===== src/rtl/ascii_sep_pkg.sv =====
// Shared types, ASCII constants and byte classifier for the streaming decimal parser.
package ascii_sep_pkg;

    typedef enum logic [2:0] {
        ST_IDLE,
        ST_GAP,
        ST_SIGN,
        ST_DIGIT,
        ST_DRAIN,
        ST_DONE
    } state_t;

    typedef enum logic [1:0] {
        CC_DIGIT,
        CC_SIGN,
        CC_DELIM,
        CC_ILLEGAL
    } char_class_t;

    localparam logic [7:0] ASCII_ZERO  = 8'h30;
    localparam logic [7:0] ASCII_NINE  = 8'h39;
    localparam logic [7:0] ASCII_MINUS = 8'h2D;
    localparam logic [7:0] ASCII_SPACE = 8'h20;
    localparam logic [7:0] ASCII_COMMA = 8'h2C;
    localparam logic [7:0] ASCII_CR    = 8'h0D;
    localparam logic [7:0] ASCII_LF    = 8'h0A;

    function automatic char_class_t classify(input logic [7:0] ch);
        char_class_t cc;
        if (ch >= ASCII_ZERO && ch <= ASCII_NINE)
            cc = CC_DIGIT;
        else if (ch == ASCII_MINUS)
            cc = CC_SIGN;
        else if (ch == ASCII_SPACE || ch == ASCII_COMMA || ch == ASCII_CR || ch == ASCII_LF)
            cc = CC_DELIM;
        else
            cc = CC_ILLEGAL;
        return cc;
    endfunction

endpackage


===== src/rtl/ascii_stream_num_parser_if.sv =====
// Byte-stream input and RAM write port of the decimal parser.
interface ascii_stream_num_parser_if #(
    parameter int DATA_WIDTH = 32,
    parameter int ADDR_WIDTH = 11
);
    logic [7:0]            pkt_payload_data;
    logic                  pkt_payload_valid;
    logic                  pkt_payload_last;
    logic                  pkt_payload_ready;
    logic                  wr_en;
    logic [ADDR_WIDTH-1:0] wr_addr;
    logic [DATA_WIDTH-1:0] wr_data;

    modport master (
        output pkt_payload_data, pkt_payload_valid, pkt_payload_last,
        input  pkt_payload_ready, wr_en, wr_addr, wr_data
    );

    modport slave (
        input  pkt_payload_data, pkt_payload_valid, pkt_payload_last,
        output pkt_payload_ready, wr_en, wr_addr, wr_data
    );
endinterface


===== src/rtl/dec_accumulator.sv =====
// Decimal digit accumulator: acc*10 + digit, clamped to the signed limit of DATA_WIDTH.
module dec_accumulator #(
    parameter int DATA_WIDTH = 32
) (
    input  logic [DATA_WIDTH+3:0] acc,
    input  logic [3:0]            digit,
    input  logic                  neg,
    output logic [DATA_WIDTH+3:0] acc_nxt,
    output logic                  ovf
);
    localparam int AW = DATA_WIDTH + 4;
    localparam logic [AW-1:0] POS_LIM = {5'b0, {(DATA_WIDTH-1){1'b1}}};
    localparam logic [AW-1:0] NEG_LIM = {4'b0, 1'b1, {(DATA_WIDTH-1){1'b0}}};

    logic [AW-1:0] prod;
    logic [AW-1:0] lim;

    // acc never exceeds NEG_LIM, so the product always fits in DATA_WIDTH+4 bits
    always_comb begin
        prod    = (acc << 3) + (acc << 1) + {{(AW-4){1'b0}}, digit};
        lim     = neg ? NEG_LIM : POS_LIM;
        ovf     = (prod > lim);
        acc_nxt = ovf ? lim : prod;
    end
endmodule


===== src/rtl/ascii_stream_num_parser.sv =====
// Streaming ASCII decimal list parser: converts a byte packet into signed words written to external RAM.
//
// state    | meaning
// ST_IDLE  | waiting for first byte of a packet
// ST_GAP   | between numbers (after a delimiter)
// ST_SIGN  | '-' seen, waiting for first digit
// ST_DIGIT | accumulating digits of a number
// ST_DRAIN | packet is invalid, discarding bytes until last
// ST_DONE  | packet finished, holding results until clear
module ascii_stream_num_parser
    import ascii_sep_pkg::*;
#(
    parameter int DATA_WIDTH = 32,
    parameter int ADDR_WIDTH = 11,
    parameter int MAX_COUNT  = 2048,
    parameter int SAT_MODE   = 0
) (
    input  logic                  clk,
    input  logic                  rst_n,
    input  logic                  clear,
    ascii_stream_num_parser_if.slave bus,
    output logic                  busy,
    output logic                  done,
    output logic                  invalid,
    output logic                  overflow,
    output logic [ADDR_WIDTH:0]   num_count
);
    localparam int AW = DATA_WIDTH + 4;
    localparam logic [ADDR_WIDTH:0] MAX_CNT = MAX_COUNT[ADDR_WIDTH:0];

    state_t                state_q, state_d;
    char_class_t           cls;
    logic                  accept;
    logic [3:0]            digit;
    logic [AW-1:0]         acc_q, acc_nxt, acc_new;
    logic                  neg_q, acc_ovf;
    logic                  acc_ld, neg_set, flush, set_inv, set_ovf;
    logic [ADDR_WIDTH:0]   cnt_q;
    logic                  wr_en_q, invalid_q, ovf_q;
    logic [ADDR_WIDTH-1:0] wr_addr_q;
    logic [DATA_WIDTH-1:0] wr_data_q;

    assign bus.pkt_payload_ready = (state_q != ST_DONE);
    assign accept = bus.pkt_payload_valid && bus.pkt_payload_ready;
    assign cls    = classify(bus.pkt_payload_data);
    assign digit  = bus.pkt_payload_data[3:0];

    dec_accumulator #(.DATA_WIDTH(DATA_WIDTH)) u_dec_acc (
        .acc     (acc_q),
        .digit   (digit),
        .neg     (neg_q),
        .acc_nxt (acc_nxt),
        .ovf     (acc_ovf)
    );

    always_ff @(posedge clk or negedge rst_n) begin
        if (!rst_n)
            state_q <= ST_IDLE;
        else
            state_q <= state_d;
    end

    always_comb begin
        state_d = state_q;
        acc_ld  = 1'b0;
        neg_set = 1'b0;
        flush   = 1'b0;
        set_inv = 1'b0;
        set_ovf = 1'b0;
        if (accept) begin
            case (state_q)
                ST_IDLE, ST_GAP: begin
                    case (cls)
                        CC_DIGIT: begin acc_ld = 1'b1; state_d = ST_DIGIT; end
                        CC_SIGN:  begin neg_set = 1'b1; state_d = ST_SIGN; end
                        CC_DELIM: state_d = ST_GAP;
                        default:  begin set_inv = 1'b1; state_d = ST_DRAIN; end
                    endcase
                end
                ST_SIGN: begin
                    if (cls == CC_DIGIT) begin
                        acc_ld  = 1'b1;
                        state_d = ST_DIGIT;
                    end else begin
                        set_inv = 1'b1;
                        state_d = ST_DRAIN;
                    end
                end
                ST_DIGIT: begin
                    case (cls)
                        CC_DIGIT: acc_ld = 1'b1;
                        CC_DELIM: begin flush = 1'b1; state_d = ST_GAP; end
                        default:  begin set_inv = 1'b1; state_d = ST_DRAIN; end
                    endcase
                end
                default: ;
            endcase

            if (acc_ld && acc_ovf) begin
                set_ovf = 1'b1;
                if (SAT_MODE == 0) begin
                    acc_ld  = 1'b0;
                    set_inv = 1'b1;
                    state_d = ST_DRAIN;
                end
            end

            // last byte closes the packet, flushing a number that is still open
            if (bus.pkt_payload_last) begin
                if (state_d == ST_DIGIT)
                    flush = 1'b1;
                state_d = ST_DONE;
            end

            if (flush && cnt_q == MAX_CNT) begin
                flush   = 1'b0;
                set_inv = 1'b1;
                if (!bus.pkt_payload_last)
                    state_d = ST_DRAIN;
            end
        end
        if (clear)
            state_d = ST_IDLE;
    end

    assign acc_new = acc_ld ? acc_nxt : acc_q;

    always_ff @(posedge clk or negedge rst_n) begin
        if (!rst_n) begin
            acc_q     <= '0;
            neg_q     <= 1'b0;
            cnt_q     <= '0;
            wr_en_q   <= 1'b0;
            wr_addr_q <= '0;
            wr_data_q <= '0;
            invalid_q <= 1'b0;
            ovf_q     <= 1'b0;
        end else if (clear) begin
            acc_q     <= '0;
            neg_q     <= 1'b0;
            cnt_q     <= '0;
            wr_en_q   <= 1'b0;
            wr_addr_q <= '0;
            wr_data_q <= '0;
            invalid_q <= 1'b0;
            ovf_q     <= 1'b0;
        end else begin
            wr_en_q <= flush;
            if (flush) begin
                wr_addr_q <= cnt_q[ADDR_WIDTH-1:0];
                wr_data_q <= DATA_WIDTH'(neg_q ? -acc_new : acc_new);
                cnt_q     <= cnt_q + (ADDR_WIDTH+1)'(1);
            end
            if (set_inv)
                invalid_q <= 1'b1;
            if (set_ovf)
                ovf_q <= 1'b1;
            // the partial number only survives while a number is actually open
            if (state_d == ST_DIGIT) begin
                if (acc_ld)
                    acc_q <= acc_nxt;
            end else begin
                acc_q <= '0;
            end
            if (neg_set)
                neg_q <= 1'b1;
            else if (state_d != ST_SIGN && state_d != ST_DIGIT)
                neg_q <= 1'b0;
        end
    end

    assign bus.wr_en   = wr_en_q;
    assign bus.wr_addr = wr_addr_q;
    assign bus.wr_data = wr_data_q;
    assign busy        = (state_q != ST_IDLE) && (state_q != ST_DONE);
    assign done        = (state_q == ST_DONE);
    assign invalid     = invalid_q;
    assign overflow    = ovf_q;
    assign num_count   = cnt_q;
endmodule


===== src/flat_wrapper.sv =====
// flat-port wrapper written by rule: the top's interface ports become plain ports
module ascii_stream_num_parser_flat import ascii_sep_pkg::*;
#(
    parameter int DATA_WIDTH = 32,
    parameter int ADDR_WIDTH = 11,
    parameter int MAX_COUNT  = 2048,
    parameter int SAT_MODE   = 0
)
  (clk, rst_n, clear, busy, done, invalid, overflow, num_count, bus_pkt_payload_data, bus_pkt_payload_valid, bus_pkt_payload_last, bus_pkt_payload_ready, bus_wr_en, bus_wr_addr, bus_wr_data);
  ascii_stream_num_parser_if #(.DATA_WIDTH(DATA_WIDTH), .ADDR_WIDTH(ADDR_WIDTH)) bus_i ();
  input  logic clk;
  input  logic rst_n;
  input  logic clear;
  output logic busy;
  output logic done;
  output logic invalid;
  output logic overflow;
  output logic [ADDR_WIDTH:0] num_count;
  input wire logic [$bits(bus_i.pkt_payload_data)-1:0] bus_pkt_payload_data;
  input wire logic [$bits(bus_i.pkt_payload_valid)-1:0] bus_pkt_payload_valid;
  input wire logic [$bits(bus_i.pkt_payload_last)-1:0] bus_pkt_payload_last;
  output wire logic [$bits(bus_i.pkt_payload_ready)-1:0] bus_pkt_payload_ready;
  output wire logic [$bits(bus_i.wr_en)-1:0] bus_wr_en;
  output wire logic [$bits(bus_i.wr_addr)-1:0] bus_wr_addr;
  output wire logic [$bits(bus_i.wr_data)-1:0] bus_wr_data;
  assign bus_i.pkt_payload_data = bus_pkt_payload_data;
  assign bus_i.pkt_payload_valid = bus_pkt_payload_valid;
  assign bus_i.pkt_payload_last = bus_pkt_payload_last;
  assign bus_pkt_payload_ready = bus_i.pkt_payload_ready;
  assign bus_wr_en = bus_i.wr_en;
  assign bus_wr_addr = bus_i.wr_addr;
  assign bus_wr_data = bus_i.wr_data;
  ascii_stream_num_parser #(.DATA_WIDTH(DATA_WIDTH), .ADDR_WIDTH(ADDR_WIDTH), .MAX_COUNT(MAX_COUNT), .SAT_MODE(SAT_MODE)) u_core (.clk(clk), .rst_n(rst_n), .clear(clear), .bus(bus_i), .busy(busy), .done(done), .invalid(invalid), .overflow(overflow), .num_count(num_count));
endmodule

===== config.mk =====
export PLATFORM = asap7
export DESIGN_NAME = ascii_stream_num_parser_flat
export DESIGN_NICKNAME = d
export VERILOG_FILES = /design/src/rtl/ascii_sep_pkg.sv /design/src/rtl/ascii_stream_num_parser_if.sv /design/src/rtl/dec_accumulator.sv /design/src/rtl/ascii_stream_num_parser.sv /design/src/flat_wrapper.sv
export SDC_FILE = /design/constraint.sdc
export NUM_CORES = 1
export LEC_CHECK = 0
export ABC_AREA = 1
export BUFFER_PORTS_ARGS = -buffer_cell BUFx2_ASAP7_75t_R
export CELL_PAD_IN_SITES_DETAIL_PLACEMENT = 0
export CELL_PAD_IN_SITES_GLOBAL_PLACEMENT = 1
export CORE_MARGIN = 0.5
export CORE_UTILIZATION = 50
export CORNER = WC
export DETAILED_ROUTE_END_ITERATION = 8
export PLACE_DENSITY = 0.94
export SETUP_SLACK_MARGIN = 20.0
export SLEW_MARGIN = 20
export SYNTH_ARGS = -nofsm -noshare
export SYNTH_HDL_FRONTEND = slang
export SYNTH_HIERARCHICAL = 1
export SYNTH_MINIMUM_KEEP_SIZE = 0
export SYNTH_SLANG_ARGS = --single-unit

===== constraint.sdc =====
# times in ps, capacitances in fF
create_clock -name clk -period 1581 [get_ports clk]
set_input_delay 237.15 -clock clk [delete_from_list [all_inputs] [get_ports clk]]
set_output_delay 237.15 -clock clk [all_outputs]
set_load 3 [all_outputs]

==> impl_results.md, run 1 <==
- YS warnings: 34
- Crit end category: flip-flop
- Ratio of cells with drive above 1 in the final layout: 0.2173
- Grt M2 use: 0.2849
- Critical Path RT: 1647 ps
- Leakage: 2504 nW
- ANT cells: 0
- Total Wirelength: 3.784 mm
- DR pass1 iterations: 3
- DR iter-0 viols: 256
- Initial Util: 0.5023
- Largest net degree at the start of global routing: 54
- # setup viols final: 0
- Setup Skew: 9.929 ps
- Die Span Y: 20.48 um
- Worst-Skew Late Latency: 103 ps
- Site Rows: 72
- RSZ-0062 raised after global routing: no
- Setup Total Neg Slack: 0 ps
- M4 usage: 0.01195
- PortBufs: 73
- DRC Markers: 0
- Worst path bufs/invs: 6
- CP arrival: 1538 ps
- Syn avg cell area: 0.1157 um2
- Via/cell ratio: 6.962
- Hold Fails Final Rpt: 0
- Gr usage total: 0.1130
- Reg clk slew, reported paths: 49 ps
- Delay-heaviest family, CP: simple AND/OR/NAND/NOR gates
- Worst-margin pin slew: 240.7 ps
- M3 Use GR: 0.2331
- CP Max Fanout: 32
- First-pass GRT wire length: 6.130 mm
- Total grt overflow: 0
- CP Launch Type: flip-flop
- Area Overhead vs Synth: 5.952%
- Core footprint: 377.9 um2
- Total power: 80.40 uW
- Clock Sinks: 97
- Clock root cell: BUFx4
- Mapped Area: 189.8 um2
- Gpl congestion: 0.5863
- Kind of critical path: flip-flop to flip-flop
- GRT Max-Usage Layer: M2
- Peak supply drop: 0.3635 mV
- Clock tree from TritonCTS: built
- Post-route ant nets: 0
- Tightest Hold Check Type: flip-flop to flip-flop
- Status: complete, no violations
- H-tree Lvls: 3
- CTS Buffer Depth: 2
- Max Cap Viol: 0
- Max-Slew Margin vs Limit: 0.2479
- Syn Inst Count: 1641
- I/O pins: 74
- Vias in the first global route: 12520
- Crit path largest cell delay: 188 ps
- CTS buffer count: 9
- FMAX: 0.6790 GHz
- Via Count: 13460
- Drt wl/cell: 1.957 um
- Die X: 20.48 um
- Die area: 419.6 um2
- WHS: 82.88 ps
- Power per cell area: 399.7 nW/um2
- Final std cells w/o fill: 1934
- Placed cells: 1916
- HPWL after DPL: 3.174 mm
- Hold-fix buffers, CTS: 0
- Final worst path period share: 0.9315
- Final slew viol count: 0
- Slowest stage cell, crit path: FAx1
- Tmin final: 1473 ps
- Final #Nets: 1801
## path summary, 6_finish.rpt
| kind | endpoint | depth (start not counted) | start | slack [ps] |
|---|---|---|---|---|
| min in group asynchronous | u_core/acc_q[33] | 1 | rst_n | 163 |
| setup reg to reg | u_core/bus.wr_data[21] | 29 | u_core/acc_q[4] | 108 |
| hold reg to reg | u_core/acc_q[34] | 1 | u_core/acc_q[34] | 83 |
| setup / recovery | u_core/bus.wr_data[21] | 29 | u_core/acc_q[4] | 108 |
| hold / removal | u_core/acc_q[34] | 1 | u_core/acc_q[34] | 83 |
| max in group asynchronous | u_core/bus.wr_data[4] | 2 | rst_n | 1197 |
## what timing repair did
item	CTS	global route
setup buffers	0	2
endpoints found under the setup margin	0	13
hold endpoints to repair	0	0
gates resized for setup	0	1
## metal layers
metal / wire length [um] / vias up
M1: - / 5299
M2: 1535 / 7424
M3: 1926 / 677
M4: 271 / 64
M5: 51 / 0
M6: 0 / 0
M7: 0 / -
## stage by stage
stage / instance area [um2] / setup slack, ps / utilization
after global placement: 198.9 / 39.33 / 0.5264
after detailed placement: 198.9 / 6.631 / 0.5264
after global routing: 201.1 / 45.77 / 0.5322
after CTS: 201.0 / 61.93 / 0.5318
final: 201.1 / 108.2 / 0.5322
after floorplan: 194.1 / 110.4 / -
## sequential cells by signal, summed over array words and instances, names as in the netlist
register and flops:
u_core/state_q 3, u_core/bus.wr_data 32, u_core/bus.wr_addr 11, u_core/invalid 1, u_core/acc_q 35, u_core/num_count 12, u_core/bus.wr_en 1, u_core/neg_q 1
u_core/overflow 1
## worst reg2reg max path: cells and delay by family, from the launching register on
kind,cells,stage delay [ps]
XOR/XNOR,1,62
AO/OA/AOI/OAI,9,316
AND/OR/NAND/NOR,12,447
buffers and inverters,6,313
adder cells (fa/ha/maj),1,190
flip-flops,1,108
## layout make-up
type                       count  area, um2
multi-input combinational   1184      133.4
inverter                     297      13.19
clock buffer                  10      1.123
timing repair buffer          96      7.159
sequential                    97      36.77
tap                          144      4.199
fill                        2019      176.8
clock inverter                 6     0.9185
tie                          100      4.374
## power by group
part           internal (mW)  total [mW]  switching, mW
Combinational        0.00304      0.0144        0.00910
Sequential            0.0307      0.0312       0.000256
Clock                 0.0125      0.0348         0.0222
## cells in the final DEF, fill, tap and decap left out, drive strengths merged, types with 2 or more instances in the layout
cell type    n
AND2        77
AND3        28
AND4         3
AO21        30
AO22        18
AO32         9
AOI21       94
BUF        106
DFFASRHQN   97
FA           3
INV        302
MAJ          4
NAND2      267
NAND3       53
NOR2       208
NOR3        12
OA21         7
OAI21      221
OAI22       15
OR2          2
OR3          8
TIEHI       97
TIELO        3
XNOR2       22
XOR2       101
No activity file was read; power rests on OpenSTA's default activity.
==> run 2: changes to the inputs <==
--- a/config.mk
+++ b/config.mk
@@ -9,9 +9,10 @@
 export BUFFER_PORTS_ARGS = -buffer_cell BUFx2_ASAP7_75t_R
 export CELL_PAD_IN_SITES_DETAIL_PLACEMENT = 0
 export CELL_PAD_IN_SITES_GLOBAL_PLACEMENT = 1
-export CORE_MARGIN = 0.5
+export CORE_MARGIN = 2
 export CORE_UTILIZATION = 50
 export CORNER = WC
+export CTS_BUF_LIST = BUFx4_ASAP7_75t_R BUFx8_ASAP7_75t_R
 export DETAILED_ROUTE_END_ITERATION = 8
 export PLACE_DENSITY = 0.94
 export SETUP_SLACK_MARGIN = 20.0
==> run 2 against run 1 <==
Combinational power hardly changed. Worst setup slack better by 8.5 ps. Total power shrank 2.9%. Global-route usage fell by 2.7 points. Flip-flop and latch count unchanged. Clock skew is 0.33 ps lower. Largest power group unchanged. Highest routed layer unchanged.
==> impl_results.md, run 2 (same netlist as run 1, synthesis figures left out) <==
- Gpl congestion: 0.5814
- I/O pins: 74
- Slowest stage cell, crit path: FAx1
- CTS buffer count: 9
- Power per cell area: 387.3 nW/um2
- CP Launch Type: input port
- CP dominant cell by count: NAND2x1
- Commonest non-fill, non-tap cells in the layout: 288 x INVx1, 222 x NAND2x1, 221 x OAI21x1
- Leakage: 2513 nW
- DR pass1 iterations: 4
- Clock tree from TritonCTS: built
- H-tree Lvls: 3
- Post-route ant nets: 0
- Max Cap Viol: 0
- Reg clk slew, reported paths: 44 ps
- Clock root cell: BUFx4
- Final Util: 0.5425
- HPWL after DPL: 3.339 mm
- DR iter-0 viols: 322
- Total Wirelength: 3.972 mm
- Cell area after layout: 201.6 um2
- Delay-heaviest family, CP: simple AND/OR/NAND/NOR gates
- Drt wl/cell: 2.053 um
- # setup viols final: 0
- Tightest Hold Check Type: flip-flop to flip-flop
- Setup Skew: 9.601 ps
- Die area: 551.5 um2
- Worst path bufs/invs: 5
- ANT cells: 0
- Initial Util: 0.5108
- Final #Nets: 1804
- Ratio of cells with drive above 1 in the final layout: 0.2186
- Most common cell after layout, fill and taps aside: INVx1
- Die X: 23.48 um
- Peak supply drop: 0.3711 mV
- Crit path largest cell delay: 120 ps
- Vias in the first global route: 12450
- Final slew viol count: 0
- Area Overhead vs Synth: 6.198%
- Largest Register: u_core/acc_q
- Worst-margin pin slew: 242.1 ps
- Total power: 78.08 uW
- Number of flip-flops in the largest register: 35
- Largest net degree at the start of global routing: 56
- Status: complete, no violations
- CTS Buffer Depth: 2
- CP Max Fanout: 32
- RSZ-0062 raised after global routing: no
- Core footprint: 371.6 um2
- Hold Fails Final Rpt: 0
- Clock Sinks: 97
- Kind of critical path: input port to flip-flop
- Tmin final: 1464 ps
- PortBufs: 73
- Via Count: 13660
- Site Rows: 71
- Die Span Y: 23.48 um
- Total grt overflow: 0
- Area after DPL: 199.0 um2
- Crit end category: flip-flop
- Max-Slew Margin vs Limit: 0.2434
- DRC Markers: 0
- WHS: 83.45 ps
- Final worst path period share: 0.9261
- Worst-Skew Late Latency: 101 ps
- Critical Path RT: 1645 ps
- Via/cell ratio: 7.057
- CP arrival: 1528 ps
- Placed cells: 1915
- Gr usage total: 0.08578
- Final std cells w/o fill: 1935
- First-pass GRT wire length: 6.329 mm
- FMAX: 0.6829 GHz
## run 2: final timing paths
kind / from / endpoint / slack [ps] / cells past startpoint
worst max register to register: u_core/acc_q[2] / u_core/bus.wr_data[21] / 124 / 32
worst min-delay path: u_core/bus.wr_data[18] / u_core/bus.wr_data[18] / 83 / 1
max in group asynchronous: rst_n / u_core/bus.wr_data[2] / 1208 / 2
min in group asynchronous: rst_n / u_core/bus.wr_data[25] / 167 / 1
worst min register to register: u_core/bus.wr_data[18] / u_core/bus.wr_data[18] / 83 / 1
worst max-delay path: bus_pkt_payload_data[3] / u_core/bus.wr_data[21] / 117 / 32
## run 2: repair_timing
item,4_1_cts,5_1_grt
endpoints found under the setup margin,0,17
gates resized for setup,0,0
setup buffers,0,2
hold buffers,0,0
## run 2: area by class of cell
class	instances	area [um2]
Fill cell	1939	170.0
Timing Repair Buffer	99	7.640
Tie cell	100	4.374
Inverter	297	13.19
Clock buffer	9	0.9185
Tap cell	142	4.141
Sequential cell	97	36.77
Multi-Input combinational cell	1184	133.4
Clock inverter	7	1.166
## run 2: stage by stage
step	setup WS (ps)	TNS (ps)
floorplan	110.4	0
global placement	-29.24	-268.8
detailed placement	-48.40	-542.9
CTS	59.85	0
global route	56.68	0
finish	116.8	0
## run 2: power breakdown
group          internal (mW)  switching, mW  leakage (nW)  total [mW]
Combinational        0.00316        0.00915          2310      0.0146
Clock                 0.0106         0.0217          27.6      0.0323
Sequential            0.0307       0.000253           175      0.0312
## run 2: worst reg2reg max path: cells and delay by family, from the launching register on
family	cells	stage delay (ps)
and+or+nand+nor	15	527
buffers and inverters	5	229
adders and majority gates	2	181
xor gates and xnor gates	1	67
DFF	1	118
AOI/OAI and AO/OA	9	302
## run 2: metal layers
| layer | global-route usage | up-vias | wire length, um |
|---|---|---|---|
| M2 | 0.2061 | 7594 | 1557 |
| M7 | 0 | - | 0 |
| M3 | 0.1802 | 702 | 2019 |
| M1 | - | 5305 | - |
| M4 | 0.01562 | 54 | 347 |
| M6 | 0 | 0 | 0 |
| M5 | 0.01173 | 0 | 47 |
